Note: the PDK is modified. The flow below ran on ASAP7 with modified .lib files, in which the cells' delays, pin capacitances and power were randomly rescaled. The results are therefore not those of the original ASAP7. The other PDK files (.lef, .gds, wire RC) are unchanged.

## src/rtl/keypad_scan_debounce_pkg.sv

```systemverilog
`default_nettype none
// ============================================================================
//  Module      : keypad_pkg
//  Description : Shared types, constants and helpers for the keypad scanner.
//                - kp_state_t : scanner FSM state encoding
//                - KP_ROWS / KP_COLS : matrix geometry
//                - key_index() : row/column pair to linear key number
//  Revision    : 1.0 - initial release
// ============================================================================
package keypad_pkg;

    localparam int KP_ROWS = 4;
    localparam int KP_COLS = 4;

    typedef enum logic [1:0] {
        SCAN       = 2'd0,
        DB_PRESS   = 2'd1,
        HELD       = 2'd2,
        DB_RELEASE = 2'd3
    } kp_state_t;

    // row*4 + col, which for a 4-column matrix is plain concatenation.
    function automatic logic [3:0] key_index(input logic [1:0] row,
                                             input logic [1:0] col);
        return {row, col};
    endfunction

endpackage
`default_nettype wire

```

## src/rtl/keypad_scan_debounce_if.sv

```systemverilog
`default_nettype none
// ============================================================================
//  Module      : keypad_if
//  Description : Keypad matrix and debounced-key bundle.
//                fila      : row sense inputs (active-high)
//                col       : one-hot column drive
//                posicion  : debounced key index 0..15
//                opr       : high while the debounced key is held
//                press_stb : one-cycle pulse when opr rises
//                master = scanner side, slave = keypad/consumer side.
//  Revision    : 1.0 - initial release
// ============================================================================
interface keypad_if;
    import keypad_pkg::*;

    logic [KP_ROWS-1:0] fila;
    logic [KP_COLS-1:0] col;
    logic [3:0]         posicion;
    logic               opr;
    logic               press_stb;

    modport master (
        input  fila,
        output col,
        output posicion,
        output opr,
        output press_stb
    );

    modport slave (
        output fila,
        input  col,
        input  posicion,
        input  opr,
        input  press_stb
    );
endinterface
`default_nettype wire

```

## src/rtl/keypad_scan_debounce_sync_ff.sv

```systemverilog
`default_nettype none
// ============================================================================
//  Module      : sync_ff
//  Description : Multi-flop synchronizer of configurable depth and width.
//                clk, rst (async active-low), d (async input), q (synced).
//  Revision    : 1.0 - initial release
// ============================================================================
module sync_ff #(
    parameter int WIDTH  = 1,
    parameter int STAGES = 2
) (
    input  logic             clk,
    input  logic             rst,
    input  logic [WIDTH-1:0] d,
    output logic [WIDTH-1:0] q
);
    logic [WIDTH-1:0] chain [STAGES];

    always_ff @(posedge clk or negedge rst) begin
        if (!rst) begin
            for (int i = 0; i < STAGES; i++) begin
                chain[i] <= '0;
            end
        end else begin
            chain[0] <= d;
            for (int i = 1; i < STAGES; i++) begin
                chain[i] <= chain[i-1];
            end
        end
    end

    assign q = chain[STAGES-1];
endmodule
`default_nettype wire

```

## src/rtl/keypad_scan_debounce.sv

```systemverilog
`default_nettype none
// ============================================================================
//  Module      : keypad_scan_debounce
//  Description : 4x4 matrix keypad scanner with single-key debounce.
//                Rotates a one-hot column drive, samples synchronized rows,
//                debounces press and release, and reports the key index,
//                a held level and a one-cycle press strobe.
//                clk : system clock
//                rst : asynchronous active-low reset
//                kp  : keypad_if.master (fila in; col/posicion/opr/press_stb out)
//  Revision    : 1.0 - initial release
// ============================================================================
module keypad_scan_debounce
    import keypad_pkg::*;
#(
    parameter int SCAN_DIV     = 50000,
    parameter int DEBOUNCE_CYC = 1000000,
    parameter int SYNC_STAGES  = 2
) (
    input  logic     clk,
    input  logic     rst,
    keypad_if.master kp
);
    localparam int DIV_W  = (SCAN_DIV > 1) ? $clog2(SCAN_DIV) : 1;
    localparam int DB_W   = (DEBOUNCE_CYC > 1) ? $clog2(DEBOUNCE_CYC) : 1;
    localparam logic [DIV_W-1:0] DIV_LAST = DIV_W'(SCAN_DIV - 1);
    localparam logic [DB_W-1:0]  DB_LAST  = DB_W'(DEBOUNCE_CYC - 1);
    // Rows sampled right after a column change still reflect the previous
    // column until the synchronizer has flushed; ignore them until then.
    localparam int SETTLE = SYNC_STAGES + 1;

    logic [KP_ROWS-1:0] fs;

    kp_state_t          state,     state_nxt;
    logic [KP_COLS-1:0] col,       col_nxt;
    logic [DIV_W-1:0]   div_cnt,   div_nxt;
    logic [DB_W-1:0]    db_cnt,    db_nxt;
    logic [1:0]         cand_row,  cand_row_nxt;
    logic [1:0]         cand_col,  cand_col_nxt;
    logic [3:0]         posicion,  posicion_nxt;
    logic               opr,       opr_nxt;
    logic               press_stb, press_stb_nxt;

    logic [1:0]         row_enc;
    logic [1:0]         col_enc;
    logic               row_bit;
    logic [KP_COLS-1:0] col_rot;

    sync_ff #(
        .WIDTH  (KP_ROWS),
        .STAGES (SYNC_STAGES)
    ) u_sync_fila (
        .clk (clk),
        .rst (rst),
        .d   (kp.fila),
        .q   (fs)
    );

    // Lowest active row wins when several are pressed together.
    always_comb begin
        row_enc = 2'd0;
        if      (fs[0]) row_enc = 2'd0;
        else if (fs[1]) row_enc = 2'd1;
        else if (fs[2]) row_enc = 2'd2;
        else if (fs[3]) row_enc = 2'd3;
    end

    always_comb begin
        col_enc = 2'd0;
        case (col)
            4'b0001: col_enc = 2'd0;
            4'b0010: col_enc = 2'd1;
            4'b0100: col_enc = 2'd2;
            4'b1000: col_enc = 2'd3;
            default: col_enc = 2'd0;
        endcase
    end

    assign row_bit = fs[cand_row];
    assign col_rot = {col[KP_COLS-2:0], col[KP_COLS-1]};

    always_ff @(posedge clk or negedge rst) begin
        if (!rst) begin
            state     <= SCAN;
            col       <= 4'b0001;
            div_cnt   <= '0;
            db_cnt    <= '0;
            cand_row  <= 2'd0;
            cand_col  <= 2'd0;
            posicion  <= 4'd0;
            opr       <= 1'b0;
            press_stb <= 1'b0;
        end else begin
            state     <= state_nxt;
            col       <= col_nxt;
            div_cnt   <= div_nxt;
            db_cnt    <= db_nxt;
            cand_row  <= cand_row_nxt;
            cand_col  <= cand_col_nxt;
            posicion  <= posicion_nxt;
            opr       <= opr_nxt;
            press_stb <= press_stb_nxt;
        end
    end

    always_comb begin
        state_nxt     = state;
        col_nxt       = col;
        div_nxt       = div_cnt;
        db_nxt        = db_cnt;
        cand_row_nxt  = cand_row;
        cand_col_nxt  = cand_col;
        posicion_nxt  = posicion;
        opr_nxt       = opr;
        press_stb_nxt = 1'b0;

        case (state)
            SCAN: begin
                // Detection takes precedence over the terminal-count rotate
                // so a key seen in the last cycle of a window is not lost.
                if ((fs != '0) && (32'(div_cnt) >= 32'(SETTLE))) begin
                    cand_row_nxt = row_enc;
                    cand_col_nxt = col_enc;
                    db_nxt       = '0;
                    state_nxt    = DB_PRESS;
                end else if (div_cnt == DIV_LAST) begin
                    col_nxt = col_rot;
                    div_nxt = '0;
                end else begin
                    div_nxt = div_cnt + 1'b1;
                end
            end

            DB_PRESS: begin
                if (!row_bit) begin
                    div_nxt   = '0;
                    state_nxt = SCAN;
                end else if (db_cnt == DB_LAST) begin
                    posicion_nxt  = key_index(cand_row, cand_col);
                    opr_nxt       = 1'b1;
                    press_stb_nxt = 1'b1;
                    state_nxt     = HELD;
                end else begin
                    db_nxt = db_cnt + 1'b1;
                end
            end

            HELD: begin
                if (!row_bit) begin
                    db_nxt    = '0;
                    state_nxt = DB_RELEASE;
                end
            end

            DB_RELEASE: begin
                // Any bounce back to pressed restarts the release window.
                if (row_bit) begin
                    db_nxt = '0;
                end else if (db_cnt == DB_LAST) begin
                    opr_nxt   = 1'b0;
                    col_nxt   = col_rot;
                    div_nxt   = '0;
                    state_nxt = SCAN;
                end else begin
                    db_nxt = db_cnt + 1'b1;
                end
            end

            default: state_nxt = SCAN;
        endcase
    end

    assign kp.col       = col;
    assign kp.posicion  = posicion;
    assign kp.opr       = opr;
    assign kp.press_stb = press_stb;
endmodule
`default_nettype wire

```

## src/flat_wrapper.sv

```systemverilog
// flat-port wrapper written by rule: the top's interface ports become plain ports
module keypad_scan_debounce_flat import keypad_pkg::*;
#(
    parameter int SCAN_DIV     = 50000,
    parameter int DEBOUNCE_CYC = 1000000,
    parameter int SYNC_STAGES  = 2
)
  (clk, rst, kp_fila, kp_col, kp_posicion, kp_opr, kp_press_stb);
  keypad_if kp_i ();
  input  logic clk;
  input  logic rst;
  input wire logic [$bits(kp_i.fila)-1:0] kp_fila;
  output wire logic [$bits(kp_i.col)-1:0] kp_col;
  output wire logic [$bits(kp_i.posicion)-1:0] kp_posicion;
  output wire logic [$bits(kp_i.opr)-1:0] kp_opr;
  output wire logic [$bits(kp_i.press_stb)-1:0] kp_press_stb;
  assign kp_i.fila = kp_fila;
  assign kp_col = kp_i.col;
  assign kp_posicion = kp_i.posicion;
  assign kp_opr = kp_i.opr;
  assign kp_press_stb = kp_i.press_stb;
  keypad_scan_debounce #(.SCAN_DIV(SCAN_DIV), .DEBOUNCE_CYC(DEBOUNCE_CYC), .SYNC_STAGES(SYNC_STAGES)) u_core (.clk(clk), .rst(rst), .kp(kp_i));
endmodule
```

## config.mk

```make
export PLATFORM = asap7
export DESIGN_NAME = keypad_scan_debounce_flat
export DESIGN_NICKNAME = d
export VERILOG_FILES = /design/src/rtl/keypad_scan_debounce_pkg.sv /design/src/rtl/keypad_scan_debounce_if.sv /design/src/rtl/keypad_scan_debounce_sync_ff.sv /design/src/rtl/keypad_scan_debounce.sv /design/src/flat_wrapper.sv
export SDC_FILE = /design/constraint.sdc
export NUM_CORES = 1
export LEC_CHECK = 0
export BUFFER_PORTS_ARGS = -buffer_cell BUFx4_ASAP7_75t_R
export CAP_MARGIN = 0
export CORE_MARGIN = 0.5
export CORE_UTILIZATION = 59
export CORNER = TC
export CTS_CLUSTER_SIZE = 8
export DETAILED_ROUTE_END_ITERATION = 8
export GPL_TIMING_DRIVEN = 0
export PLACE_DENSITY = 0.79
export SYNTH_ARGS = -nofsm -noshare
export SYNTH_HDL_FRONTEND = slang
export SYNTH_SLANG_ARGS = --single-unit
export TC_NLDM_LIB_FILES = /design/modified/asap7sc7p5t_AO_RVT_TT_nldm_211120.lib /design/modified/asap7sc7p5t_INVBUF_RVT_TT_nldm_220122.lib /design/modified/asap7sc7p5t_OA_RVT_TT_nldm_211120.lib /design/modified/asap7sc7p5t_SIMPLE_RVT_TT_nldm_211120.lib /design/modified/asap7sc7p5t_SEQ_RVT_TT_nldm_220123.lib
export TNS_END_PERCENT = 20
```

## constraint.sdc

```tcl
# times in ps, capacitances in fF
create_clock -name clk -period 360 [get_ports clk]
set_input_delay 108 -clock clk [delete_from_list [all_inputs] [get_ports clk]]
set_output_delay 108 -clock clk [all_outputs]
set_load 5 [all_outputs]
```

## asap7_excerpts/config.mk

```make
# From asap7/config.mk (excerpt)
# The design's config.mk overrides what is set with ?=.
export DONT_USE_CELLS          = *x1p*_ASAP7* *xp*_ASAP7*
export DONT_USE_CELLS          += SDF* ICG*
export PLACE_DENSITY ?= 0.60
export MIN_ROUTING_LAYER       ?= M2
export MIN_CLK_ROUTING_LAYER   ?= M4
export MAX_ROUTING_LAYER       ?= M7
```

## asap7_excerpts/tech.lef

```lef
# From asap7/lef/asap7_tech_1x_201209.lef (excerpt)
LAYER M2
  TYPE ROUTING ;
  DIRECTION HORIZONTAL ;
  WIDTH 0.018 ;
  PITCH 0.045 0.036 ;
END M2
LAYER M3
  TYPE ROUTING ;
  DIRECTION VERTICAL ;
  PITCH 0.036 ;
  WIDTH 0.018 ;
END M3
LAYER M4
  TYPE ROUTING ;
  DIRECTION HORIZONTAL ;
  PITCH 0.048 ;
  WIDTH 0.024 ;
END M4
LAYER M5
  TYPE ROUTING ;
  DIRECTION VERTICAL ;
  PITCH 0.048 ;
  WIDTH 0.024 ;
END M5
LAYER M6
  TYPE ROUTING ;
  DIRECTION HORIZONTAL ;
  PITCH 0.064 ;
  WIDTH 0.032 ;
END M6
LAYER M7
  TYPE ROUTING ;
  DIRECTION VERTICAL ;
  PITCH 0.064 ;
  WIDTH 0.032 ;
  TYPE ROUTING ;
  DIRECTION VERTICAL ;
END M7
# From asap7/lef/asap7sc7p5t_28_R_1x_220121a.lef (excerpt)
SITE asap7sc7p5t
  CLASS CORE ;
  SIZE 0.054 BY 0.270 ;
END asap7sc7p5t
```

## asap7_excerpts/setRC.tcl

```tcl
# From asap7/setRC.tcl (excerpt)
# kohm/um and fF/um, for estimates until the routed wires are extracted.
set_layer_rc -layer M2 -resistance 4.62311E-02 -capacitance 1.84542E-01
set_layer_rc -layer M3 -resistance 3.63251E-02 -capacitance 1.53955E-01
set_layer_rc -layer M4 -resistance 2.03083E-02 -capacitance 1.89434E-01
set_layer_rc -layer M5 -resistance 1.93005E-02 -capacitance 1.71593E-01
set_layer_rc -layer M6 -resistance 1.18619E-02 -capacitance 1.76146E-01
set_layer_rc -layer M7 -resistance 1.25311E-02 -capacitance 1.47030E-01
set_wire_rc -signal -resistance 3.23151E-02 -capacitance 1.73323E-01
set_wire_rc -clock -resistance 5.13971E-02 -capacitance 1.44549E-01
```

## asap7_excerpts/modified/cells.lib

```liberty
/* modified .lib (not the original values) */
/* An excerpt, not the whole library; the values are the modified ones that the flow read. Cells:
   for some kinds of gate, the type with the most instances after synthesis. Some cells of the worst
   setup path after layout are included. Delay tables are given for some arcs of that path, cut to
   the rows and columns near its slews and loads. Of an arc's conditions, only those that set its
   delay on the path are kept. The other tables are samples, cut to their first index points. All
   files have the units and conditions of the first. Everything else is left out. */
/* /design/modified/asap7sc7p5t_AO_RVT_TT_nldm_211120.lib (modified) */
library (asap7sc7p5t_AO_RVT_TT_nldm_211120) {
  delay_model : table_lookup;
  capacitive_load_unit (1,ff);
  leakage_power_unit : "1pW";
  time_unit : "1ps";
  voltage_unit : "1V";
  nom_voltage : 0.7;
  lu_table_template (delay_template_7x7_x1) {
    variable_1 : input_net_transition;
    variable_2 : total_output_net_capacitance;
  }
  cell (AO21x1_ASAP7_75t_R) {
    area : 0.08748;
    leakage_power () {
      value : 212.333;
    }
    pin (Y) {
      direction : output;
      function : "(A1 * A2) + (B)";
      timing () {
        related_pin : "A2";
        timing_sense : positive_unate;
        timing_type : combinational;
        cell_rise (delay_template_7x7_x1) {
          index_1 ("20, 40");
          index_2 ("0.72, 1.44");
          values ( \
            "19.1008, 22.0551", \
            "22.7107, 25.743" \
          );
        }
      }
    }
    pin (A1) {
      direction : input;
      capacitance : 0.45594;
    }
    pin (A2) {
      direction : input;
      capacitance : 0.467416;
    }
    pin (B) {
      direction : input;
      capacitance : 0.468004;
    }
  }
}
/* /design/modified/asap7sc7p5t_INVBUF_RVT_TT_nldm_220122.lib (modified) */
library (asap7sc7p5t_INVBUF_RVT_TT_nldm_211120) {
  lu_table_template (delay_template_7x7_x1) {
    variable_1 : input_net_transition;
    variable_2 : total_output_net_capacitance;
  }
  power_lut_template (power_template_7x7_x1) {
    variable_1 : input_transition_time;
    variable_2 : total_output_net_capacitance;
  }
  cell (BUFx2_ASAP7_75t_R) {
    area : 0.0729;
    leakage_power () {
      value : 165.075;
    }
    pin (Y) {
      direction : output;
      function : "A";
      timing () {
        related_pin : "A";
        timing_sense : positive_unate;
        timing_type : combinational;
        cell_rise (delay_template_7x7_x1) {
          index_1 ("5, 10, 20, 40");
          index_2 ("1.44, 2.88, 5.76, 11.52, 23.04");
          values ( \
            "14.0541, 16.8057, 21.764, 31.2567, 49.9978", \
            "15.5293, 18.2231, 23.2723, 32.7085, 51.4289", \
            "18.2103, 20.9223, 25.8588, 35.2927, 54.0519", \
            "22.6559, 25.4528, 30.4408, 39.9151, 58.6261" \
          );
        }
      }
      internal_power () {
        related_pin : "A";
        rise_power (power_template_7x7_x1) {
          index_1 ("5, 10, 20");
          index_2 ("1.44, 2.88");
          values ( \
            "0.123393, 0.129294", \
            "0.120805, 0.126216", \
            "0.115418, 0.118872" \
          );
        }
      }
    }
    pin (A) {
      direction : input;
      capacitance : 0.368653;
    }
  }
  cell (INVx1_ASAP7_75t_R) {
    area : 0.04374;
    leakage_power () {
      value : 47.0661;
    }
    pin (Y) {
      direction : output;
      function : "!A";
      timing () {
        related_pin : "A";
        timing_sense : negative_unate;
        timing_type : combinational;
        cell_rise (delay_template_7x7_x1) {
          index_1 ("5, 10, 20");
          index_2 ("0.72, 1.44, 2.88");
          values ( \
            "5.66386, 8.06982, 12.7719", \
            "7.13348, 9.52504, 14.1966", \
            "9.50642, 12.5203, 17.355" \
          );
        }
      }
    }
    pin (A) {
      direction : input;
      capacitance : 0.619928;
    }
  }
}
/* /design/modified/asap7sc7p5t_OA_RVT_TT_nldm_211120.lib (modified) */
library (asap7sc7p5t_OA_RVT_TT_nldm_211120) {
  lu_table_template (delay_template_7x7_x1) {
    variable_1 : input_net_transition;
    variable_2 : total_output_net_capacitance;
  }
  power_lut_template (power_template_7x7_x1) {
    variable_1 : input_transition_time;
    variable_2 : total_output_net_capacitance;
  }
  cell (OA21x2_ASAP7_75t_R) {
    area : 0.10206;
    leakage_power () {
      value : 225.834;
    }
    pin (Y) {
      direction : output;
      function : "(A1 * B) + (A2 * B)";
      timing () {
        related_pin : "B";
        timing_sense : positive_unate;
        timing_type : combinational;
        when : "(A1 * !A2)";
        cell_rise (delay_template_7x7_x1) {
          index_1 ("10, 20, 40");
          index_2 ("1.44, 2.88");
          values ( \
            "19.9609, 23.1591", \
            "21.9522, 25.1452", \
            "25.4868, 28.7186" \
          );
        }
      }
      internal_power () {
        related_pin : "B";
        when : "(!A1 * A2)";
        rise_power (power_template_7x7_x1) {
          index_1 ("5, 10");
          index_2 ("1.44, 2.88, 5.76");
          values ( \
            "0.157901, 0.165532, 0.173274", \
            "0.154535, 0.161936, 0.169875" \
          );
        }
      }
    }
    pin (A1) {
      direction : input;
      capacitance : 0.404919;
    }
    pin (A2) {
      direction : input;
      capacitance : 0.42697;
    }
    pin (B) {
      direction : input;
      capacitance : 0.418037;
    }
  }
}
/* /design/modified/asap7sc7p5t_SIMPLE_RVT_TT_nldm_211120.lib (modified) */
library (asap7sc7p5t_SIMPLE_RVT_TT_nldm_211120) {
  lu_table_template (delay_template_7x7_x1) {
    variable_1 : input_net_transition;
    variable_2 : total_output_net_capacitance;
  }
  cell (AND3x1_ASAP7_75t_R) {
    area : 0.08748;
    leakage_power () {
      value : 90.684;
    }
    pin (Y) {
      direction : output;
      function : "(A * B * C)";
    }
    pin (A) {
      direction : input;
      capacitance : 0.501292;
    }
    pin (B) {
      direction : input;
      capacitance : 0.470063;
    }
    pin (C) {
      direction : input;
      capacitance : 0.469446;
    }
  }
  cell (AND5x1_ASAP7_75t_R) {
    area : 0.11664;
    pin (Y) {
      direction : output;
      function : "(A * B * C * D * E)";
      timing () {
        related_pin : "E";
        timing_sense : positive_unate;
        timing_type : combinational;
        cell_rise (delay_template_7x7_x1) {
          index_1 ("10, 20, 40");
          index_2 ("5.76, 11.52, 23.04");
          values ( \
            "52.9905, 73.2373, 112.516", \
            "54.3592, 74.5992, 113.87", \
            "56.5545, 76.8105, 116.088" \
          );
        }
      }
    }
    pin (A) {
      direction : input;
      capacitance : 0.438136;
    }
    pin (B) {
      direction : input;
      capacitance : 0.397513;
    }
    pin (C) {
      direction : input;
      capacitance : 0.396724;
    }
    pin (D) {
      direction : input;
      capacitance : 0.397947;
    }
    pin (E) {
      direction : input;
      capacitance : 0.42927;
    }
  }
  cell (MAJx2_ASAP7_75t_R) {
    area : 0.13122;
    leakage_power () {
      value : 228.104;
    }
    pin (Y) {
      direction : output;
      function : "(A * B) + (A * C) + (B * C)";
      timing () {
        related_pin : "A";
        timing_sense : positive_unate;
        timing_type : combinational;
        cell_rise (delay_template_7x7_x1) {
          index_1 ("5, 10");
          index_2 ("1.44, 2.88");
          values ( \
            "15.7007, 18.4867", \
            "16.7694, 19.5499" \
          );
        }
      }
    }
    pin (A) {
      direction : input;
      capacitance : 0.543832;
    }
    pin (B) {
      direction : input;
      capacitance : 1.02622;
    }
    pin (C) {
      direction : input;
      capacitance : 0.872699;
    }
  }
  cell (NAND2x1_ASAP7_75t_R) {
    area : 0.08748;
    leakage_power () {
      value : 137.766;
    }
    pin (Y) {
      direction : output;
      function : "(!A) + (!B)";
      timing () {
        related_pin : "A";
        timing_sense : negative_unate;
        timing_type : combinational;
        cell_rise (delay_template_7x7_x1) {
          index_1 ("5, 10, 20");
          index_2 ("0.72, 1.44");
          values ( \
            "5.91495, 7.60454", \
            "6.89272, 8.63778", \
            "8.9779, 10.6901" \
          );
        }
      }
    }
    pin (A) {
      direction : input;
      capacitance : 0.663423;
    }
    pin (B) {
      direction : input;
      capacitance : 0.663522;
    }
  }
  cell (NOR2x1_ASAP7_75t_R) {
    area : 0.08748;
    leakage_power () {
      value : 121.453;
    }
    pin (Y) {
      direction : output;
      function : "(!A * !B)";
      timing () {
        related_pin : "A";
        timing_sense : negative_unate;
        timing_type : combinational;
        cell_rise (delay_template_7x7_x1) {
          index_1 ("5, 10");
          index_2 ("0.72, 1.44");
          values ( \
            "6.2674, 8.16202", \
            "7.28277, 9.19235" \
          );
        }
      }
    }
    pin (A) {
      direction : input;
      capacitance : 0.730993;
    }
    pin (B) {
      direction : input;
      capacitance : 0.742541;
    }
  }
  cell (OR3x1_ASAP7_75t_R) {
    area : 0.08748;
    leakage_power () {
      value : 91.8714;
    }
    pin (Y) {
      direction : output;
      function : "(A) + (B) + (C)";
      timing () {
        related_pin : "A";
        timing_sense : positive_unate;
        timing_type : combinational;
        cell_rise (delay_template_7x7_x1) {
          index_1 ("5, 10");
          index_2 ("0.72, 1.44");
          values ( \
            "10.9099, 13.4193", \
            "12.2839, 14.7886" \
          );
        }
      }
    }
    pin (A) {
      direction : input;
      capacitance : 0.532358;
    }
    pin (B) {
      direction : input;
      capacitance : 0.497756;
    }
    pin (C) {
      direction : input;
      capacitance : 0.498013;
    }
  }
  cell (TIEHIx1_ASAP7_75t_R) {
    area : 0.04374;
    leakage_power () {
      value : 0.824223;
    }
    pin (H) {
      direction : output;
      function : "1";
    }
  }
  cell (XOR2x2_ASAP7_75t_R) {
    area : 0.16038;
    leakage_power () {
      value : 320.655;
    }
    pin (Y) {
      direction : output;
      function : "(A * !B) + (!A * B)";
      timing () {
        related_pin : "A";
        timing_sense : positive_unate;
        timing_type : combinational;
        when : "!B";
        cell_rise (delay_template_7x7_x1) {
          index_1 ("5, 10, 20");
          index_2 ("1.44, 2.88, 5.76");
          values ( \
            "12.0946, 14.1458, 17.6612", \
            "12.728, 14.7777, 18.2931", \
            "13.9024, 15.9426, 19.4457" \
          );
        }
      }
    }
    pin (A) {
      direction : input;
      capacitance : 0.920837;
    }
    pin (B) {
      direction : input;
      capacitance : 0.972031;
    }
  }
}
/* /design/modified/asap7sc7p5t_SEQ_RVT_TT_nldm_220123.lib (modified) */
library (asap7sc7p5t_SEQ_RVT_TT_nldm_220123) {
  lu_table_template (delay_template_7x7) {
    variable_1 : input_net_transition;
    variable_2 : total_output_net_capacitance;
  }
  power_lut_template (passive_power_template_7x1) {
    variable_1 : input_transition_time;
  }
  cell (DFFASRHQNx1_ASAP7_75t_R) {
    area : 0.37908;
    leakage_power () {
      value : 363.579;
    }
    pin (QN) {
      direction : output;
      function : "IQN";
      timing () {
        related_pin : "CLK";
        timing_sense : non_unate;
        timing_type : rising_edge;
        cell_rise (delay_template_7x7) {
          index_1 ("20, 40");
          index_2 ("0.72, 1.44, 2.88");
          values ( \
            "28.7467, 31.3998, 35.7479", \
            "31.5921, 34.2371, 38.5907" \
          );
        }
      }
    }
    pin (CLK) {
      direction : input;
      capacitance : 0.36569;
      internal_power () {
        when : "(!D * !RESETN * !SETN * !QN)";
        rise_power (passive_power_template_7x1) {
          index_1 ("5, 10, 20");
          values ( \
            "0.176229, 0.174311, 0.17109" \
          );
        }
      }
    }
    pin (D) {
      direction : input;
      capacitance : 0.443726;
    }
    pin (RESETN) {
      direction : input;
      capacitance : 0.584434;
    }
    pin (SETN) {
      direction : input;
      capacitance : 0.852766;
    }
    ff (IQN,IQNN) {
      clear : "!SETN";
      clocked_on : "CLK";
      next_state : "!D";
      preset : "!RESETN";
    }
  }
}
```

(results with the modified .lib)
Cells and area after synthesis, for the excerpt's cell types --
Cells by type:
- DFFASRHQNx1 | count 60, area 22.745 um^2
- BUFx2 | count 44, area 3.208 um^2
- INVx1 | count 41, area 1.793 um^2
- OA21x2 | count 30, area 3.062 um^2
- AO21x1 | count 30, area 2.624 um^2
- OR3x1 | count 28, area 2.449 um^2
- NAND2x1 | count 27, area 2.362 um^2
- NOR2x1 | count 12, area 1.050 um^2
- AND3x1 | count 10, area 0.875 um^2
- XOR2x2 | count 2, area 0.321 um^2
- AND5x1 | count 2, area 0.233 um^2
- MAJx2 | count 1, area 0.131 um^2
- TIEHIx1 | count 1, area 0.044 um^2
- types not in the excerpt (17) | count 99, area 11.897 um^2
- total | count 387, area 52.794 um^2

Slew, load and delay along the final worst setup path --
With extracted wires. A load is pins plus wire; the timer also models wire resistance, so a delay can differ from the table's value at that load.
Launch: path kind register -> register, launch clock arrival 44.3 ps
Arc by arc:
- DFFASRHQNx1 | timing arc CLK->QN, edge in and out rise->rise, input wire delay 0.0 ps, input slew 21.4 ps, fanout 1, load capacitance 0.49 fF, cell delay 28.1 ps
- BUFx2 | timing arc A->Y, edge in and out rise->rise, input wire delay 0.0 ps, input slew 8.4 ps, fanout 6, load capacitance 4.18 fF, cell delay 19.8 ps
- AND4x1 | timing arc C->Y, edge in and out rise->rise, input wire delay 0.4 ps, input slew 18.9 ps, fanout 1, load capacitance 0.50 fF, cell delay 26.2 ps
- AND5x1 | timing arc E->Y, edge in and out rise->rise, input wire delay 0.0 ps, input slew 10.7 ps, fanout 2, load capacitance 2.18 fF, cell delay 40.3 ps
- AO21x1 | timing arc A2->Y, edge in and out rise->rise, input wire delay 0.5 ps, input slew 24.8 ps, fanout 2, load capacitance 1.01 fF, cell delay 21.1 ps
- OA21x2 | timing arc B->Y, edge in and out rise->rise, input wire delay 0.1 ps, input slew 12.4 ps, fanout 1, load capacitance 0.44 fF, cell delay 18.2 ps
- BUFx2 | timing arc A->Y, edge in and out rise->rise, input wire delay 0.0 ps, input slew 6.9 ps, fanout 9, load capacitance 6.80 fF, cell delay 23.4 ps
- BUFx2 | timing arc A->Y, edge in and out rise->rise, input wire delay 1.3 ps, input slew 29.2 ps, fanout 10, load capacitance 8.77 fF, cell delay 32.6 ps
- AO21x1 | timing arc B->Y, edge in and out rise->rise, input wire delay 0.3 ps, input slew 36.0 ps, fanout 1, load capacitance 0.57 fF, cell delay 19.0 ps
- OA21x2 | timing arc A2->Y, edge in and out rise->rise, input wire delay 0.1 ps, input slew 8.8 ps, fanout 1, load capacitance 0.61 fF, cell delay 16.9 ps
- BUFx2 | timing arc A->Y, edge in and out rise->rise, input wire delay 0.0 ps, input slew 7.7 ps, fanout 1, load capacitance 0.53 fF, cell delay 13.1 ps
End of the path: arrival 306.1 ps, data required time 394.7 ps, slack 88.6 ps

(results with the modified .lib)
==> flow_summary.yaml <==
run_status:
  status: "completed"
cts:
  cts_tree: "done"
  htree_levels: 3
  clock_latency_ps: 45
  clock_sinks: 60
  postCtsSetupBuffers: 0
  root_buffer: "BUFx2"
  clk_pin_slew_ps: 21
  cts_hold_buf: 0
  cts_buffers: 9
  clk_path_buf_depth: 2
  ctsResizeCount: 0
die:
  core-area_um2: 86.3
  die_width_um: 10.5
  initial_utilization_pct: 61.2
  die_h_um: 10.5
  dieArea_um2: 109
  io_pins: 16
  rows: 34
sta:
  maxSlewViolCount: 0
  clock_skew_ps: 3.86
  max_freq_mhz: 3680
  layout_min_cycle_time_ps: 271
  setup_viol: 0
  tightestPinTransition_ps: 96.8
  rsz0062_at_grt: "false"
  hold_violations: 0
  slew_headroom_pct: 69.7
  setup_ws_ps: 88.6
  holdWs_ps: 24.3
  finalSetupTns_ps: 0
  period_share_pct: 75.4
layout:
  n_antenna_cell: 0
  final_nets: 478
  final_util_pct: 69.6
  multi_input_comb_area_um2: 24.6
  layout_common_cells: "DFFASRHQNx1, TIEHIx1, BUFx2, INVx1"
  area_growth_pct: 13.7
  layout-drive-gt1-share_pct: 26.9
  seqCellArea_um2: 22.7
  fill_cells: 472
min_path:
  hold_class: "flip-flop to flip-flop"
  worstHoldStart: "u_core.u_sync_fila.chain[6]"
detailed_routing:
  vias: 3694
  post_drt_via_cell_ratio: 6.79
  drtIter0Drc: 99
  drc: 0
  wire_per_inst_um: 1.61
  first_pass_iters: 4
  final_antenna_net_count: 0
  wirelength_um: 874
logic_synthesis:
  synth_cells: 387
  synth_cell_types: 30
  yosys_register_bits: 60
  synthFlopType: "DFFASRHQNx1"
  ys_warn_count: 1
  synth_seq_area_share_pct: 43.1
  avgSynthCellArea_um2: 0.136
  ys_async_sr_fraction_pct: 100
  synth_area_um2: 52.8
job:
  drv_cap: 0
grt:
  grt_pass1_vias: 3335
  grt_pass1_wl_um: 1460
  track_usage_pct: 10.2
  overflow: 0
  grt_max_degree: 61
power:
  p_per_area_nw_per_um2: 9830
  leakage_nw: 54.7
  irDropWorstVdd_v: 0.00315
worst_setup_path:
  cp-startpoint: "u_core.div_cnt[9]"
  critPathRequiredTime_ps: 395
  end_kind: "flip-flop"
  r2r-start: "u_core.div_cnt[9]"
  arrival_ps: 306
  path_max_fanout: 10
  critPathLaunchType: "flip-flop"
  path_class: "flip-flop to flip-flop"
placed_design:
  gp_congestion: 0.548
  place_hpwl_um: 634
  io_buffers: 15
  dp_worst_setup_slack_ps: 95.7
==> final cells by class <==
cell class,instances,share of cell area (%)
multi-input combinational,238,41.0
sequential,60,37.9
buffer,47,5.97
tie,60,4.37
tap,68,3.30
inverter,41,2.99
timing repair buffer,15,2.55
clock buffer,13,1.72
clock inverter,2,0.194
==> power breakdown <==
part           total (mW)  switching, mW  internal [mW]
combinational       0.367          0.214          0.153
clock              0.0869         0.0570         0.0299
sequential          0.136         0.0220          0.114
total               0.590          0.293          0.297
==> worst paths after layout <==
| kind | cells past startpoint | endpoint | slack (ps) |
|---|---|---|---|
| setup reg to reg | 10 | u_core.db_cnt[13] | 89 |
| hold / removal | 1 | u_core.u_sync_fila.q[2] | 24 |
| setup / recovery | 10 | u_core.db_cnt[13] | 89 |
| max in group asynchronous | 1 | u_core.kp.col[0] | 242 |
| hold reg to reg | 1 | u_core.u_sync_fila.q[2] | 24 |
| min in group asynchronous | 1 | u_core.kp.col[1] | 91 |
==> metal layers <==
layer | routed length (µm) | global-route usage [%] | part of all wire (%)
M7 | 0 | 0 | 0
M6 | 0 | 0 | 0
M5 | 20 | 3.59 | 2.3
M4 | 74 | 1.95 | 8.5
M3 | 447 | 20.3 | 51
M2 | 332 | 24.4 | 38
==> synth_stat cells (2+ instances only) <==
library cell   n  share of area [%]
NOR2x1        12                2.0
OR2x2          7                1.2
BUFx2         44                6.1
AO221x1        4                1.1
AO211x2        2               0.88
AO21x1        30                5.0
INVx1         41                3.4
OA21x2        30                5.8
NOR3x1         4                1.2
AND4x1         8                1.5
AO31x2         2               0.88
BUFx6f         2               0.55
AND3x1        10                1.7
DFFASRHQNx1   60                 43
OR4x1         15                2.9
AND2x2         7                1.2
XOR2x2         2               0.61
OR3x1         28                4.6
AND5x1         2               0.44
AOI21x1       13                2.9
AOI211x1       3               0.99
OAI21x1       23                5.1
OR5x1          3               0.66
NAND2x1       27                4.5
OAI22x1        3               0.83
==> through the flow <==
step                std cells  power (mW)  cell area, µm²
finish                    544       0.590            60.0
detailed placement        529       0.502            58.9
CTS                       544       0.588            60.0
global route              544       0.616            60.0
global placement          529       0.494            58.9
floorplan                 446       0.446            55.4
==> critical path: stages, from the launching register on <==
cell	delay, ps
DFFASRHQNx1	28
BUFx2	20
AND4x1	26
AND5x1	40
AO21x1	21
OA21x2	18
BUFx2	23
BUFx2	33
AO21x1	19
OA21x2	17
BUFx2	13
==> kinds of logic after synthesis <==
family | after synthesis | share of synthesized area, %
buffers and inverters | 88 | 10.2
adders and majority gates | 1 | 0.249
DFF | 60 | 43.1
and+or+nand+nor | 123 | 21.8
xor gates and xnor gates | 2 | 0.608
other | 1 | 0.0829
AOI/OAI and AO/OA | 112 | 23.9
==> sequential cells by signal, summed over array words and instances, names as in the netlist <==
signal                    count
u_core.state                  2
u_core.kp.opr                 1
u_core.cand_col               2
u_core.div_cnt               16
u_core.kp.col                 4
u_core.cand_row               2
u_core.db_cnt                20
u_core.u_sync_fila.chain      4
u_core.kp.posicion            4
u_core.kp.press_stb           1
u_core.u_sync_fila.q          4
(Power assumes the default switching activity.)
